===== src/rtl/ecg_interval_pkg.sv =====
// Shared definitions for the ECG interval calculator: FSM encoding,
// default widths and the heart-rate dividend helper.
// Optional build macro: ECG_INTERVAL_RR_AVG_EN (4-beat averaged RR).
package ecg_interval_pkg;

   localparam int POS_W_DEF  = 12;
   localparam int HR_W_DEF   = 8;
   localparam int FS_DEF     = 250;
   localparam int DIV_W_DEF  = 16;
   localparam int RR_MIN_DEF = 50;

   // Beats per minute = 60 * FS / RR, so the dividend is fixed per build
   function automatic int hr_dividend(input int fs);
      return 60 * fs;
   endfunction

   localparam int HR_DIVIDEND = 60 * FS_DEF;

   localparam logic [2:0] ST_IDLE    = 3'd0;
   localparam logic [2:0] ST_CAPTURE = 3'd1;
   localparam logic [2:0] ST_CHECK   = 3'd2;
   localparam logic [2:0] ST_DIVIDE  = 3'd3;
   localparam logic [2:0] ST_DONE    = 3'd4;

endpackage


===== src/rtl/ecg_seq_divider.sv =====
// Sequential restoring divider: one quotient bit per cycle, fixed DIV_W
// cycle latency from start to a one-cycle done pulse.
module ecg_seq_divider #(
   parameter int DIV_W = 16
)(
   input  logic             clk,
   input  logic             rst,
   input  logic             start,
   input  logic [DIV_W-1:0] dividend,
   input  logic [DIV_W-1:0] divisor,
   output logic [DIV_W-1:0] quotient,
   output logic             done
);

   localparam int CNT_W = $clog2(DIV_W + 1);

   logic [DIV_W:0]   rem_r;
   logic [DIV_W-1:0] quo_r;
   logic [DIV_W-1:0] dvs_r;
   logic [CNT_W-1:0] cnt_r;
   logic             done_r;
   logic [DIV_W+1:0] shifted_s;
   logic [DIV_W+1:0] trial_s;
   logic             fits_s;

   // Trial subtraction; borrow out of the top bit means the divisor did not fit
   always_comb begin
      shifted_s = {rem_r, quo_r[DIV_W-1]};
      trial_s   = shifted_s - {2'b00, dvs_r};
      fits_s    = ~trial_s[DIV_W+1];
   end

   // Load on start, then shift in one quotient bit per cycle
   always_ff @(posedge clk) begin
      if (rst) begin
         rem_r  <= '0;
         quo_r  <= '0;
         dvs_r  <= '0;
         cnt_r  <= '0;
         done_r <= 1'b0;
      end else if (start) begin
         rem_r  <= '0;
         quo_r  <= dividend;
         dvs_r  <= divisor;
         cnt_r  <= CNT_W'(DIV_W);
         done_r <= 1'b0;
      end else if (cnt_r != '0) begin
         rem_r  <= fits_s ? trial_s[DIV_W:0] : shifted_s[DIV_W:0];
         quo_r  <= {quo_r[DIV_W-2:0], fits_s};
         cnt_r  <= cnt_r - CNT_W'(1);
         done_r <= (cnt_r == CNT_W'(1));
      end else begin
         done_r <= 1'b0;
      end
   end

   assign quotient = quo_r;
   assign done     = done_r;

endmodule


===== src/rtl/ecg_interval_calc.sv =====
// ECG interval calculator: latches fiducials on a start1 rising edge,
// derives PR/QRS/QT/ST/RR and heart rate, strobes feat_valid.
// Optional build macro: ECG_INTERVAL_RR_AVG_EN (4-beat averaged RR).
module ecg_interval_calc
   import ecg_interval_pkg::*;
#(
   parameter int POS_W  = POS_W_DEF,
   parameter int FS     = FS_DEF,
   parameter int DIV_W  = DIV_W_DEF,
   parameter int RR_MIN = RR_MIN_DEF,
   parameter int HR_W   = HR_W_DEF
)(
   input  logic                    clk,
   input  logic                    nReset,
   input  logic                    start1,
   input  logic signed [POS_W-1:0] p_begin,
   input  logic signed [POS_W-1:0] p_end,
   input  logic signed [POS_W-1:0] start_qrs_fin_2,
   input  logic signed [POS_W-1:0] end_qrs_fin_2,
   input  logic signed [POS_W-1:0] t_begin,
   input  logic signed [POS_W-1:0] t_end,
   input  logic signed [POS_W-1:0] r_peak_pos_ref,
   output logic [POS_W-1:0]        pr_int,
   output logic [POS_W-1:0]        qrs_dur,
   output logic [POS_W-1:0]        qt_int,
   output logic [POS_W-1:0]        st_seg,
   output logic [POS_W-1:0]        rr_int,
   output logic [HR_W-1:0]         heart_rate,
   output logic                    feat_valid,
   output logic                    hr_valid,
   output logic                    err_order,
   output logic                    overrun,
   output logic                    busy
);

   localparam logic [DIV_W-1:0] DIVIDEND = DIV_W'(hr_dividend(FS));
   localparam logic [POS_W-1:0] RR_MIN_V = POS_W'(RR_MIN);
   localparam logic [HR_W-1:0]  HR_MAX   = {HR_W{1'b1}};

   logic [2:0]              state_r;
   logic [2:0]              state_nxt_s;
   logic                    start1_d_r;
   logic                    rise_s;
   logic signed [POS_W-1:0] pb_r, pe_r, qs_r, qe_r, tb_r, te_r, r_r;
   logic [POS_W-1:0]        r_prev_r;
   logic                    first_beat_r;
   logic [POS_W-1:0]        pr_c_r, qrs_c_r, qt_c_r, st_c_r, rr_c_r;
   logic                    err_c_r;
   logic                    hr_ok_r;
   logic                    order_ok_s;
   logic [POS_W-1:0]        rr_raw_s;
   logic [POS_W-1:0]        rr_rep_s;
   logic                    hr_ok_s;
   logic                    div_start_s;
   logic                    div_done_s;
   logic [DIV_W-1:0]        quotient_s;
   logic [HR_W-1:0]         hr_sat_s;

   assign rise_s      = start1 & ~start1_d_r;
   assign div_start_s = (state_r == ST_CHECK);

   // Fiducial ordering and modular R-R distance from the captured beat
   always_comb begin
      order_ok_s = (pb_r <= pe_r) && (pe_r <= qs_r) && (qs_r <= qe_r) &&
                   (qe_r <= tb_r) && (tb_r <= te_r);
      rr_raw_s   = $unsigned(r_r) - r_prev_r;
   end

`ifdef ECG_INTERVAL_RR_AVG_EN
   logic [POS_W-1:0] hist_r     [4];
   logic [POS_W-1:0] hist_nxt_s [4];
   logic [2:0]       hist_cnt_r;
   logic [2:0]       cnt_nxt_s;
   logic [POS_W+1:0] sum_s;
   logic             accept_s;

   // Shift an acceptable RR into the history and average the four slots
   always_comb begin
      accept_s = ~first_beat_r & (rr_raw_s >= RR_MIN_V);
      if (accept_s) begin
         hist_nxt_s[0] = rr_raw_s;
         hist_nxt_s[1] = hist_r[0];
         hist_nxt_s[2] = hist_r[1];
         hist_nxt_s[3] = hist_r[2];
      end else begin
         hist_nxt_s[0] = hist_r[0];
         hist_nxt_s[1] = hist_r[1];
         hist_nxt_s[2] = hist_r[2];
         hist_nxt_s[3] = hist_r[3];
      end
      if (accept_s && (hist_cnt_r != 3'd4)) begin
         cnt_nxt_s = hist_cnt_r + 3'd1;
      end else begin
         cnt_nxt_s = hist_cnt_r;
      end
      sum_s    = (POS_W+2)'(hist_nxt_s[0]) + (POS_W+2)'(hist_nxt_s[1]) +
                 (POS_W+2)'(hist_nxt_s[2]) + (POS_W+2)'(hist_nxt_s[3]);
      rr_rep_s = sum_s[POS_W+1:2];
      hr_ok_s  = accept_s & (cnt_nxt_s == 3'd4);
   end

   // RR history is committed once per beat in CHECK
   always_ff @(posedge clk) begin
      if (nReset) begin
         for (int i = 0; i < 4; i++) hist_r[i] <= '0;
         hist_cnt_r <= 3'd0;
      end else if (state_r == ST_CHECK) begin
         for (int i = 0; i < 4; i++) hist_r[i] <= hist_nxt_s[i];
         hist_cnt_r <= cnt_nxt_s;
      end else begin
         hist_cnt_r <= hist_cnt_r;
      end
   end
`else
   // Instantaneous RR drives both the report and the divider
   always_comb begin
      rr_rep_s = rr_raw_s;
      hr_ok_s  = ~first_beat_r & (rr_raw_s >= RR_MIN_V);
   end
`endif

   ecg_seq_divider #(
      .DIV_W    (DIV_W)
   ) u_div (
      .clk      (clk),
      .rst      (nReset),
      .start    (div_start_s),
      .dividend (DIVIDEND),
      .divisor  (DIV_W'(rr_rep_s)),
      .quotient (quotient_s),
      .done     (div_done_s)
   );

   // Clamp the quotient to the heart-rate output range
   always_comb begin
      if (quotient_s > DIV_W'(HR_MAX)) begin
         hr_sat_s = HR_MAX;
      end else begin
         hr_sat_s = quotient_s[HR_W-1:0];
      end
   end

   // Next-state logic; a trigger in DONE restarts immediately
   always_comb begin
      state_nxt_s = state_r;
      case (state_r)
         ST_IDLE:    state_nxt_s = rise_s ? ST_CAPTURE : ST_IDLE;
         ST_CAPTURE: state_nxt_s = ST_CHECK;
         ST_CHECK:   state_nxt_s = ST_DIVIDE;
         ST_DIVIDE:  state_nxt_s = div_done_s ? ST_DONE : ST_DIVIDE;
         ST_DONE:    state_nxt_s = rise_s ? ST_CAPTURE : ST_IDLE;
         default:    state_nxt_s = ST_IDLE;
      endcase
   end

   // State register and start1 edge detector
   always_ff @(posedge clk) begin
      if (nReset) begin
         state_r    <= ST_IDLE;
         start1_d_r <= 1'b0;
      end else begin
         state_r    <= state_nxt_s;
         start1_d_r <= start1;
      end
   end

   // Capture fiducials, then derive intervals and RR in CHECK
   always_ff @(posedge clk) begin
      if (nReset) begin
         pb_r <= '0; pe_r <= '0; qs_r <= '0; qe_r <= '0;
         tb_r <= '0; te_r <= '0; r_r  <= '0;
         r_prev_r <= '0;
         pr_c_r   <= '0; qrs_c_r <= '0; qt_c_r <= '0; st_c_r <= '0;
         rr_c_r   <= '0;
         err_c_r  <= 1'b0;
         hr_ok_r  <= 1'b0;
      end else begin
         case (state_r)
            ST_CAPTURE: begin
               pb_r <= p_begin;         pe_r <= p_end;
               qs_r <= start_qrs_fin_2; qe_r <= end_qrs_fin_2;
               tb_r <= t_begin;         te_r <= t_end;
               r_r  <= r_peak_pos_ref;
            end
            ST_CHECK: begin
               if (order_ok_s) begin
                  pr_c_r  <= $unsigned(qs_r - pb_r);
                  qrs_c_r <= $unsigned(qe_r - qs_r);
                  qt_c_r  <= $unsigned(te_r - qs_r);
                  st_c_r  <= $unsigned(tb_r - qe_r);
               end else begin
                  pr_c_r  <= '0;
                  qrs_c_r <= '0;
                  qt_c_r  <= '0;
                  st_c_r  <= '0;
               end
               err_c_r  <= ~order_ok_s;
               rr_c_r   <= rr_rep_s;
               hr_ok_r  <= hr_ok_s;
               r_prev_r <= $unsigned(r_r);
            end
            default: begin
               err_c_r <= err_c_r;
            end
         endcase
      end
   end

   // Publish results on divider completion; track busy and overrun
   always_ff @(posedge clk) begin
      if (nReset) begin
         pr_int     <= '0; qrs_dur <= '0; qt_int <= '0; st_seg <= '0;
         rr_int     <= '0;
         heart_rate <= '0;
         feat_valid <= 1'b0;
         hr_valid   <= 1'b0;
         err_order  <= 1'b0;
         overrun    <= 1'b0;
         busy       <= 1'b0;
         first_beat_r <= 1'b1;
      end else begin
         feat_valid <= 1'b0;
         if ((state_r == ST_DIVIDE) && div_done_s) begin
            pr_int       <= pr_c_r;
            qrs_dur      <= qrs_c_r;
            qt_int       <= qt_c_r;
            st_seg       <= st_c_r;
            rr_int       <= rr_c_r;
            err_order    <= err_c_r;
            hr_valid     <= hr_ok_r;
            feat_valid   <= 1'b1;
            busy         <= 1'b0;
            first_beat_r <= 1'b0;
            if (hr_ok_r) begin
               heart_rate <= hr_sat_s;
            end else begin
               heart_rate <= heart_rate;
            end
         end else if (state_r == ST_CAPTURE) begin
            busy <= 1'b1;
         end else begin
            busy <= busy;
         end
         if (rise_s && ((state_r == ST_CAPTURE) || (state_r == ST_CHECK) ||
                        (state_r == ST_DIVIDE))) begin
            overrun <= 1'b1;
         end else begin
            overrun <= overrun;
         end
      end
   end

endmodule

===== config.mk =====
export PLATFORM = ihp-sg13g2
export DESIGN_NAME = ecg_interval_calc
export DESIGN_NICKNAME = d
export VERILOG_FILES = /design/src/rtl/ecg_interval_pkg.sv /design/src/rtl/ecg_seq_divider.sv /design/src/rtl/ecg_interval_calc.sv
export SDC_FILE = /design/constraint.sdc
export NUM_CORES = 1
export LEC_CHECK = 0
export ABC_AREA = 1
export BUFFER_PORTS_ARGS = -buffer_cell sg13g2_buf_2
export CORE_MARGIN = 30
export CORE_UTILIZATION = 40
export DETAILED_ROUTE_END_ITERATION = 7
export GPL_TIMING_DRIVEN = 1
export PLACE_DENSITY = 0.65
export SYNTH_ARGS = -nofsm -noshare
export SYNTH_HDL_FRONTEND = slang
export SYNTH_SLANG_ARGS = --single-unit

===== constraint.sdc =====
create_clock -name clk -period 4 [get_ports clk]
set_input_delay 0.6 -clock clk [delete_from_list [all_inputs] [get_ports clk]]
set_output_delay 0.6 -clock clk [all_outputs]
set_load 0.005 [all_outputs]

==> metrics.yaml, run 1 <==
floorplanning:
  die_x_um: 316
  start_util_pct: 40.5
  dieArea_mm2: 0.0996
  nWellTaps: 0
  row_count: 67
  core_area_mm2: 0.0646
  boundaryPins: 160
  die_h_um: 316
sta:
  finalSetupViolCount: 0
  slew_violations: 0
  setup_ws_ns: 1.30
  rsz0062_at_grt: "no"
  whs_ns: 0.286
  hold_viol: 0
  fin_crit_ns: 2.70
  relSlewSlack_pct: 81.3
  max_freq_mhz: 370
  clock_skew_ns: 0.0154
  period_share_pct: 67.5
  worst_slew_pin_slew_ns: 0.468
  drv_fanout: 0
  fin_tns_setup_ns: 0
setup_path:
  required_ns: 4.18
  reg2reg_from: "qs_r[1]"
  arrival_ns: 2.88
  start_kind: "flop"
  critPathKind: "flop to flop"
  slowest_stage: "dfrbpq_1"
  startpoint: "qs_r[1]"
  crit_chain: "xnor2_1 -> nand2_1 -> o21ai_1 -> nand2_1 -> o21ai_1 -> nand2_2 -> nand2_2 -> nand2_2 -> nand2_2 -> nand2_2 -> nand3_1 -> nand3_1 -> nand2_2 -> nand2_2 -> nand3_1 -> nand2_2 -> nor3_2 -> buf_1 -> buf_1 -> buf_1 -> nand2_1 -> nand2_1"
  crit_fanout: 8
  cp-end-kind: "flop"
  critPathMostFrequentCell: "nand2_2"
  max_stage_delay_ns: 0.30
grt:
  grtUsageTotal_pct: 7.20
  antenna_found_initial: 0
  grt_first_pass_wirelength_um: 84300
  grt_pass1_vias: 12500
  grt.overflow.total: 0
  grt_max_degree: 9
detailed_routing:
  ant_nets: 0
  drc: 0
  finalWirelength_um: 55200
  vias: 12100
  wl_per_cell_um: 24.2
  viasPerCell: 5.31
  drtIter0Drc: 493
  first_pass_iters: 4
power:
  pwr-share-comb_pct: 19.4
  power_frac_seq_pct: 50.8
  p_int_uw: 6300
  p_leak_uw: 2.21
  powerDensity_mw_per_mm2: 264
  pwr-share-clk_pct: 29.9
  ir_drop_uv: 4980
  switching_share_pct: 24.2
  total_power_uw: 8320
  p_switching_uw: 2010
layout:
  final_common_cell: "nand2_1"
  drive_gt1_share_pct: 11.5
  layout_common_cells: "nand2_1, dfrbpq_1, tiehi"
  n_antenna_cell: 0
  final_cell_area_mm2: 0.0315
  seqCellArea_mm2: 0.0135
  largest_register: "u_div.rem_r"
  fillers: 3850
  nNetsFinal: 2366
  largest_reg_flops: 17
  multi_input_area_mm2: 0.0105
  area.growth.synth_to_final_pct: 20.6
synthesis:
  synthTopCellsByArea: "dfrbpq_1, nand2_1, o21ai_1"
  ys_types: 29
  yosysTopAreaCell: "dfrbpq_1"
  yosysTopAreaCellShare_pct: 51.6
  syn-cell-area_mm2: 0.0261
  synth_seq_area_share_pct: 51.6
  yosysWarnings: 1
  avgSynthCellArea_um2: 14.6
  ys_ff_latch: 275
  syn_inst: 1791
clock_tree:
  clk_latency_ns: 0.31
  cts.sinks: 275
  ctsResizeCount: 0
  cts_buffers: 44
  cts_root_buf: "buf_8"
  clk_path_buf_depth: 3
  holdBufCountCts: 0
  cts.htree.levels: 3
  cts_tree: "done"
  clkTransAtPathRegs_ns: 0.03
  postCtsSetupRepairBufs: 0
placed_design:
  gp_congestion: 0.515
  dp_hpwl_um: 45700
  io_buffers: 159
  placed_cell_area_mm2: 0.0294
  place_ws_ns: 1.35
hold_path:
  worst_hold_path_type: "flop to flop"
  hp-start: "err_c_r"
run:
  cap_violations: 0
status:
  status: "finished, final reports clean"
-- cell usage after synthesis (all sizes together) --
cell / count
nand2: 432
dfrbpq: 275
inv: 255
o21ai: 239
nor2: 139
a21oi: 132
buf: 84
xnor2: 57
nand3: 52
xor2: 36
a22oi: 19
nor3: 19
nand2b: 12
a221oi: 9
nor2b: 9
nand4: 6
a21o: 4
nor4: 4
and2: 3
nand3b: 3
or2: 1
tiehi: 1
-- worst paths after layout --
path                            slack [ns]   endpoint  cells past startpoint
worst max-delay path                  1.30  qt_c_r[0]                     22
worst min-delay path                  0.29  err_order                      2
worst max register to register        1.30  qt_c_r[0]                     22
worst min register to register        0.29  err_order                      2
-- stage by stage --
stage | util (%) | instances
floorplan | - | 2065
global placement | 45.6 | 2233
detailed placement | 45.6 | 2233
CTS | 48.8 | 2283
global route | 48.8 | 2283
finish | 48.8 | 2283
-- worst max-delay path, delay by kind of cell (launching register included) --
family          cells  cell delay [ns]
xor+xnor            1             0.18
buf+inv             3             0.68
flops               1             0.30
simple gates       16             1.22
compound gates      2             0.18
-- cell type report --
class / instances / area share, %
Tie cell: 275 / 6.33
Clock buffer: 50 / 6.58
Sequential cell: 275 / 42.8
Inverter: 255 / 4.41
Multi-Input combinational cell: 1176 / 33.2
Timing Repair Buffer: 252 / 6.73
-- power by group through the flow --
stage                     clock network [uW]  logic [uW]  registers, uW
after global routing                    2610        1820           4240
after detailed placement                   0        1590           4250
after floorplan                            0        1280           4190
after global placement                     0        1560           4250
final                                   2480        1610           4220
after CTS                               2520        1600           4220
-- kinds of logic after synthesis --
| group | share of synthesized area, % |
|---|---|
| simple gates | 20.5 |
| compound gates | 14.4 |
| other cells | 0.0278 |
| xor+xnor | 5.17 |
| buf+inv | 8.38 |
| flops | 51.6 |
-- per-layer routing --
metal	wire [um]	global-route usage, %	vias up	share of wire, %
Metal1	-	-	6610	-
Metal5	0	0	-	0
Metal4	1030	0.0172	0	1.9
Metal2	28500	17.0	5326	52
Metal3	25700	12.2	185	47
No activity file was read; power rests on OpenSTA's default activity.
==> inputs of run 2 (changes only) <==
--- a/config.mk
+++ b/config.mk
@@ -11,7 +11,7 @@
 export CORE_UTILIZATION = 40
 export DETAILED_ROUTE_END_ITERATION = 7
 export GPL_TIMING_DRIVEN = 1
-export PLACE_DENSITY = 0.65
+export PLACE_DENSITY = 0.67
 export SYNTH_ARGS = -nofsm -noshare
 export SYNTH_HDL_FRONTEND = slang
 export SYNTH_SLANG_ARGS = --single-unit
==> constraint.sdc (replaced) <==
create_clock -name clk -period 2.27 [get_ports clk]
set_input_delay 0.3405 -clock clk [delete_from_list [all_inputs] [get_ports clk]]
set_output_delay 0.3405 -clock clk [all_outputs]
set_load 0.005 [all_outputs]
==> run 2 against run 1 <==
Against the previous run: critical path depth down 1; non-clock buffer count up 28; setup slack worse by 1.1 ns; critical path type unchanged; largest cell class unchanged; critical endpoint is now pr_c_r[9]; sequential power up 76%; clock skew down 0.0033 ns; register-to-register slack worse by 1.1 ns; cell count up 1.3%.
==> metrics.yaml, run 2 (synthesis gave the netlist of run 1 again) <==
setup_path:
  crit_buf_inv: 2
  crit_fanout: 8
  max_stage_delay_ns: 0.24
  start_kind: "flop"
  crit_chain: "xnor2_1 -> nand2_1 -> o21ai_1 -> nand2_1 -> nand2_2 -> nand2_2 -> nand2_2 -> nand2_2 -> nand2_2 -> nand2_2 -> nand3_1 -> nand3_1 -> nand2_1 -> nand2_2 -> nand3_1 -> nand3_1 -> nor3_2 -> buf_2 -> buf_2 -> nand2_2 -> nand2_1"
  arrival_ns: 2.24
  r2r_slack_ns: 0.22
  required_ns: 2.46
  critPathMostFrequentCell: "nand2_2"
  cp-end-kind: "flop"
  slowest_stage: "dfrbpq_1"
  critPathKind: "flop to flop"
  crit_family: "simple AND/OR/NAND/NOR gates"
floorplanning:
  core_area_mm2: 0.0646
  dieArea_mm2: 0.0996
  nWellTaps: 0
  die_h_um: 316
  die_x_um: 316
  row_count: 67
  boundaryPins: 160
  start_util_pct: 40.5
grt:
  antenna_found_initial: 0
  grt_max_degree: 9
  grtUsageTotal_pct: 7.20
  grt_first_pass_wirelength_um: 84000
  grt_pass1_vias: 12600
  grt.overflow.total: 0
run:
  cap_violations: 0
sta:
  whs_ns: 0.192
  worst_slew_pin_slew_ns: 0.468
  rsz0062_at_grt: "no"
  clock_skew_ns: 0.0121
  period_share_pct: 90.3
  finalSetupViolCount: 0
  drv_fanout: 0
  fin_tns_setup_ns: 0
  max_freq_mhz: 488
  hold_viol: 0
  relSlewSlack_pct: 81.4
  fin_crit_ns: 2.05
  slew_violations: 0
detailed_routing:
  first_pass_iters: 5
  wl_metal2_um: 28500
  ant_nets: 0
  wl_per_cell_um: 23.8
  drc: 0
  vias: 12200
  metal3_wirelength_um: 25600
  wl_metal4_um: 957
  drtIter0Drc: 491
  viasPerCell: 5.28
  finalWirelength_um: 55100
placed_design:
  dp_hpwl_um: 45400
  placed_cell_area_mm2: 0.0297
  io_buffers: 159
  gp_congestion: 0.513
  placed_cells: 2261
power:
  power_frac_seq_pct: 50.6
  pwr-share-clk_pct: 29.5
  p_leak_uw: 2.19
  p_switching_uw: 3610
  switching_share_pct: 24.6
  ir_drop_uv: 12200
  p_int_uw: 11100
  powerDensity_mw_per_mm2: 463
  pwr-share-comb_pct: 19.9
layout:
  n_antenna_cell: 0
  area.growth.synth_to_final_pct: 21.4
  largest_register: "u_div.rem_r"
  utilization_pct: 49.2
  stdcell_count: 2312
  final_common_cell: "nand2_1"
  layout_common_cells: "nand2_1, tiehi, dfrbpq_1"
  final_cell_area_mm2: 0.0317
  fillers: 3886
  drive_gt1_share_pct: 11.9
  nNetsFinal: 2394
  largest_reg_flops: 17
clock_tree:
  cts.htree.levels: 3
  cts_buffers: 44
  cts.sinks: 275
  clkTransAtPathRegs_ns: 0.03
  cts_tree: "done"
  holdBufCountCts: 0
  cts_root_buf: "buf_8"
  clk_path_buf_depth: 3
  clk_latency_ns: 0.31
hold_path:
  worst_hold_path_type: "input port to flop"
status:
  status: "finished, final reports clean"
==> run 2: changes by cell type in the layout (fill, tap and decap cells not counted) <==
cell	before	now
buf_16	41	40
buf_1	92	110
inv_4	0	1
inv_1	255	256
buf_8	9	11
buf_2	160	168
dfrbpq_1	275	274
dfrbpq_2	0	1
==> run 2: power groups by stage <==
stage,Combinational (uW),Sequential [uW],Clock [uW]
after CTS,2900,7430,4380
final,2920,7430,4340
after detailed placement,2890,7490,0
after global placement,2830,7470,0
after floorplan,2260,7390,0
after global routing,3280,7470,4560
==> run 2: layout make-up <==
cell class	instances	area, um2	area share (%)
Inverter	255	1390	4.37
Multi-Input combinational cell	1176	10500	33.0
Sequential cell	275	13500	42.5
Clock buffer	49	2030	6.39
Timing Repair Buffer	280	2370	7.47
Clock inverter	2	16.3	0.0515
Tie cell	275	2000	6.29
==> run 2: stage by stage <==
stage	worst slack, ns	power (uW)
6_report	0.219	14700
5_1_grt	0.0134	15300
4_1_cts	0.155	14700
3_5_place_dp	0.159	10400
3_3_place_gp	0.239	10300
2_1_floorplan	0.570	9650
==> run 2: what timing repair did <==
action / CTS / global route
setup buffers: 0 / 0
endpoints found under the setup margin: 0 / 25
gates resized for setup: 0 / 2
==> run 2: worst paths after layout <==
kind / from / end / cells past startpoint
setup / recovery: qe_r[1] / pr_c_r[9] / 21
hold / removal: start1 / start1_d_r / 3
setup reg to reg: qe_r[1] / pr_c_r[9] / 21
hold reg to reg: qt_c_r[4] / qt_int[4] / 2
==> run 2: tightest hold or removal path: stages <==
cell and delay [ns]:
buf_2 0.06, inv_1 0.04, nor2_1 0.03
==> run 2: per-layer routing <==
| layer | track usage [%] | part of all wire (%) | up-vias |
|---|---|---|---|
| Metal2 | 16.9 | 52 | 5348 |
| Metal4 | 0.0858 | 1.7 | 2 |
| Metal3 | 12.3 | 47 | 200 |
| Metal1 | - | - | 6663 |
| Metal5 | 0 | 0.038 | - |
==> inputs of run 3 (changes only) <==
--- a/config.mk
+++ b/config.mk
@@ -9,6 +9,7 @@
 export BUFFER_PORTS_ARGS = -buffer_cell sg13g2_buf_2
 export CORE_MARGIN = 30
 export CORE_UTILIZATION = 40
+export CTS_BUF_LIST = sg13g2_buf_8
 export DETAILED_ROUTE_END_ITERATION = 7
 export GPL_TIMING_DRIVEN = 1
 export PLACE_DENSITY = 0.67
==> run 3 against run 2 <==
Against the previous run: critical path depth stayed put; clock skew is 0.0024 ns higher; highest routed layer is now Metal4; worst hold slack better by 0.021 ns; combinational power hardly changed; via count is 0.12% lower; register-to-register slack hardly changed; largest power group unchanged; non-clock buffer count stayed put; clock power is 34% lower; fmax is 0.52% higher; first-iteration DRC count is 1.6% lower.
==> metrics.yaml, run 3 (synthesis gave the netlist of run 1 again) <==
detailed_routing:
  ant_nets: 0
  first_pass_iters: 4
  viasPerCell: 5.27
  drtIter0Drc: 483
  finalWirelength_um: 54700
  wl_per_cell_um: 23.6
  vias: 12200
  drc: 0
layout:
  final_common_cell: "nand2_1"
  largest_register: "u_div.rem_r"
  drive_gt1_share_pct: 11.8
  fillers: 3945
  area.growth.synth_to_final_pct: 18.2
  stdcell_count: 2313
  n_antenna_cell: 0
  nNetsFinal: 2394
  largest_reg_flops: 17
  layout_common_cells: "nand2_1, tiehi, dfrbpq_1"
setup_path:
  crit_buf_inv: 2
  reg2reg_from: "qe_r[1]"
  max_stage_delay_ns: 0.24
  startpoint: "qe_r[1]"
  crit_family: "simple AND/OR/NAND/NOR gates"
  crit_end: "pr_c_r[5]"
  start_kind: "flop"
  critPathKind: "flop to flop"
  r2r_slack_ns: 0.23
  crit_fanout: 8
  r2r_end: "pr_c_r[5]"
  crit_chain: "xnor2_1 -> nand2_1 -> o21ai_1 -> nand2_1 -> nand2_2 -> nand2_2 -> nand2_2 -> nand2_2 -> nand2_2 -> nand2_2 -> nand3_1 -> nand3_1 -> nand2_1 -> nand2_2 -> nand3_1 -> nand3_1 -> nor3_2 -> buf_2 -> buf_2 -> nand2_2 -> nand2_1"
  reg2reg_depth: 21
  slowest_stage: "dfrbpq_1"
  cp-end-kind: "flop"
  critPathMostFrequentCell: "nand2_2"
  cp_num_cells: 21
  required_ns: 2.44
  arrival_ns: 2.21
status:
  status: "finished, final reports clean"
run:
  cap_violations: 0
floorplanning:
  start_util_pct: 40.5
  nWellTaps: 0
  dieArea_mm2: 0.0996
  die_h_um: 316
  die_x_um: 316
  boundaryPins: 160
  row_count: 67
  core_area_mm2: 0.0646
sta:
  period_share_pct: 89.9
  rsz0062_at_grt: "no"
  fin_tns_setup_ns: 0
  fin_crit_ns: 2.04
  max_freq_mhz: 490
  relSlewSlack_pct: 80.9
  worst_slew_pin_slew_ns: 0.478
  setup_ws_ns: 0.230
  hold_viol: 0
  slew_violations: 0
  finalSetupViolCount: 0
  clock_skew_ns: 0.0144
  drv_fanout: 0
placed_design:
  io_buffers: 159
  place_ws_ns: 0.159
  gp_congestion: 0.513
  placed_cells: 2261
  dp_hpwl_um: 45400
power:
  powerDensity_mw_per_mm2: 428
  pwr-share-clk_pct: 21.8
  power_frac_seq_pct: 56.2
  p_leak_uw: 2.22
  p_switching_uw: 3360
  p_int_uw: 9840
  switching_share_pct: 25.5
  total_power_uw: 13200
  pwr-share-comb_pct: 22.0
  ir_drop_uv: 11500
grt:
  antenna_found_initial: 0
  grt.overflow.total: 0
  grt_max_degree: 9
  grtUsageTotal_pct: 7.14
  grt_first_pass_wirelength_um: 83500
  grt_pass1_vias: 12600
clock_tree:
  clkTransAtPathRegs_ns: 0.03
  clk_latency_ns: 0.29
  cts.htree.levels: 3
  cts_root_buf: "buf_8"
  clk_path_buf_depth: 3
  cts_tree: "done"
  cts_buffers: 44
  cts.sinks: 275
hold_path:
  worst_hold_path_type: "input port to flop"
-- run 3: power by group through the flow --
stage,Clock [uW],Combinational [uW],Sequential (uW)
after floorplan,0,2260,7390
after global placement,0,2830,7470
after detailed placement,0,2890,7490
after CTS,2920,2900,7420
after global routing,3110,3270,7450
final,2880,2910,7420
-- run 3: metal layers --
| layer | routed length [um] | part of all wire, % | GRT usage [%] | vias up |
|---|---|---|---|---|
| Metal1 | - | - | - | 6662 |
| Metal2 | 28000 | 51 | 16.6 | 5358 |
| Metal3 | 25600 | 47 | 12.3 | 178 |
| Metal4 | 1050 | 1.9 | 0.0858 | 0 |
| Metal5 | 0 | 0 | 0 | - |
-- run 3: cell type report --
class | count | area [um2] | share of cell area [%]
flip-flops and latches | 275 | 13500 | 43.6
clock inverters | 2 | 10.9 | 0.0353
tie cells | 275 | 2000 | 6.46
inverters | 255 | 1390 | 4.49
repair buffers | 280 | 2370 | 7.67
clock buffers | 50 | 1180 | 3.82
multi-input cells | 1176 | 10500 | 33.9
-- run 3: how the worst min path moves through the flow --
stage | slack, ns | endpoint | startpoint | cells after the start
floorplan | 0.27 | qrs_c_r[11] | qrs_c_r[11] | 2
global placement | 0.28 | qrs_dur[1] | qrs_c_r[1] | 2
detailed placement | 0.28 | qt_int[4] | qt_c_r[4] | 2
CTS | 0.19 | start1_d_r | start1 | 3
global route | 0.18 | start1_d_r | start1 | 3
finish | 0.21 | start1_d_r | start1 | 3
-- run 3: repair_timing --
item                                    4_1_cts  5_1_grt
setup buffers                                 0        0
hold buffers                                  0        0
endpoints found under the setup margin        0       24
resized for setup                             0        2
-- run 3: metrics by stage --
stage | hold slack, ns | util (%) | cell area (um2)
6_report | 0.213 | 47.8 | 30900
5_1_grt | 0.183 | 47.8 | 30900
3_5_place_dp | 0.281 | 46.0 | 29700
3_3_place_gp | 0.278 | 46.0 | 29700
4_1_cts | 0.187 | 47.8 | 30900
2_1_floorplan | 0.268 | - | 28100
-- run 3: tightest hold or removal path, stage by stage --
cell and delay [ns]:
buf_2 0.06, inv_1 0.04, nor2_1 0.03
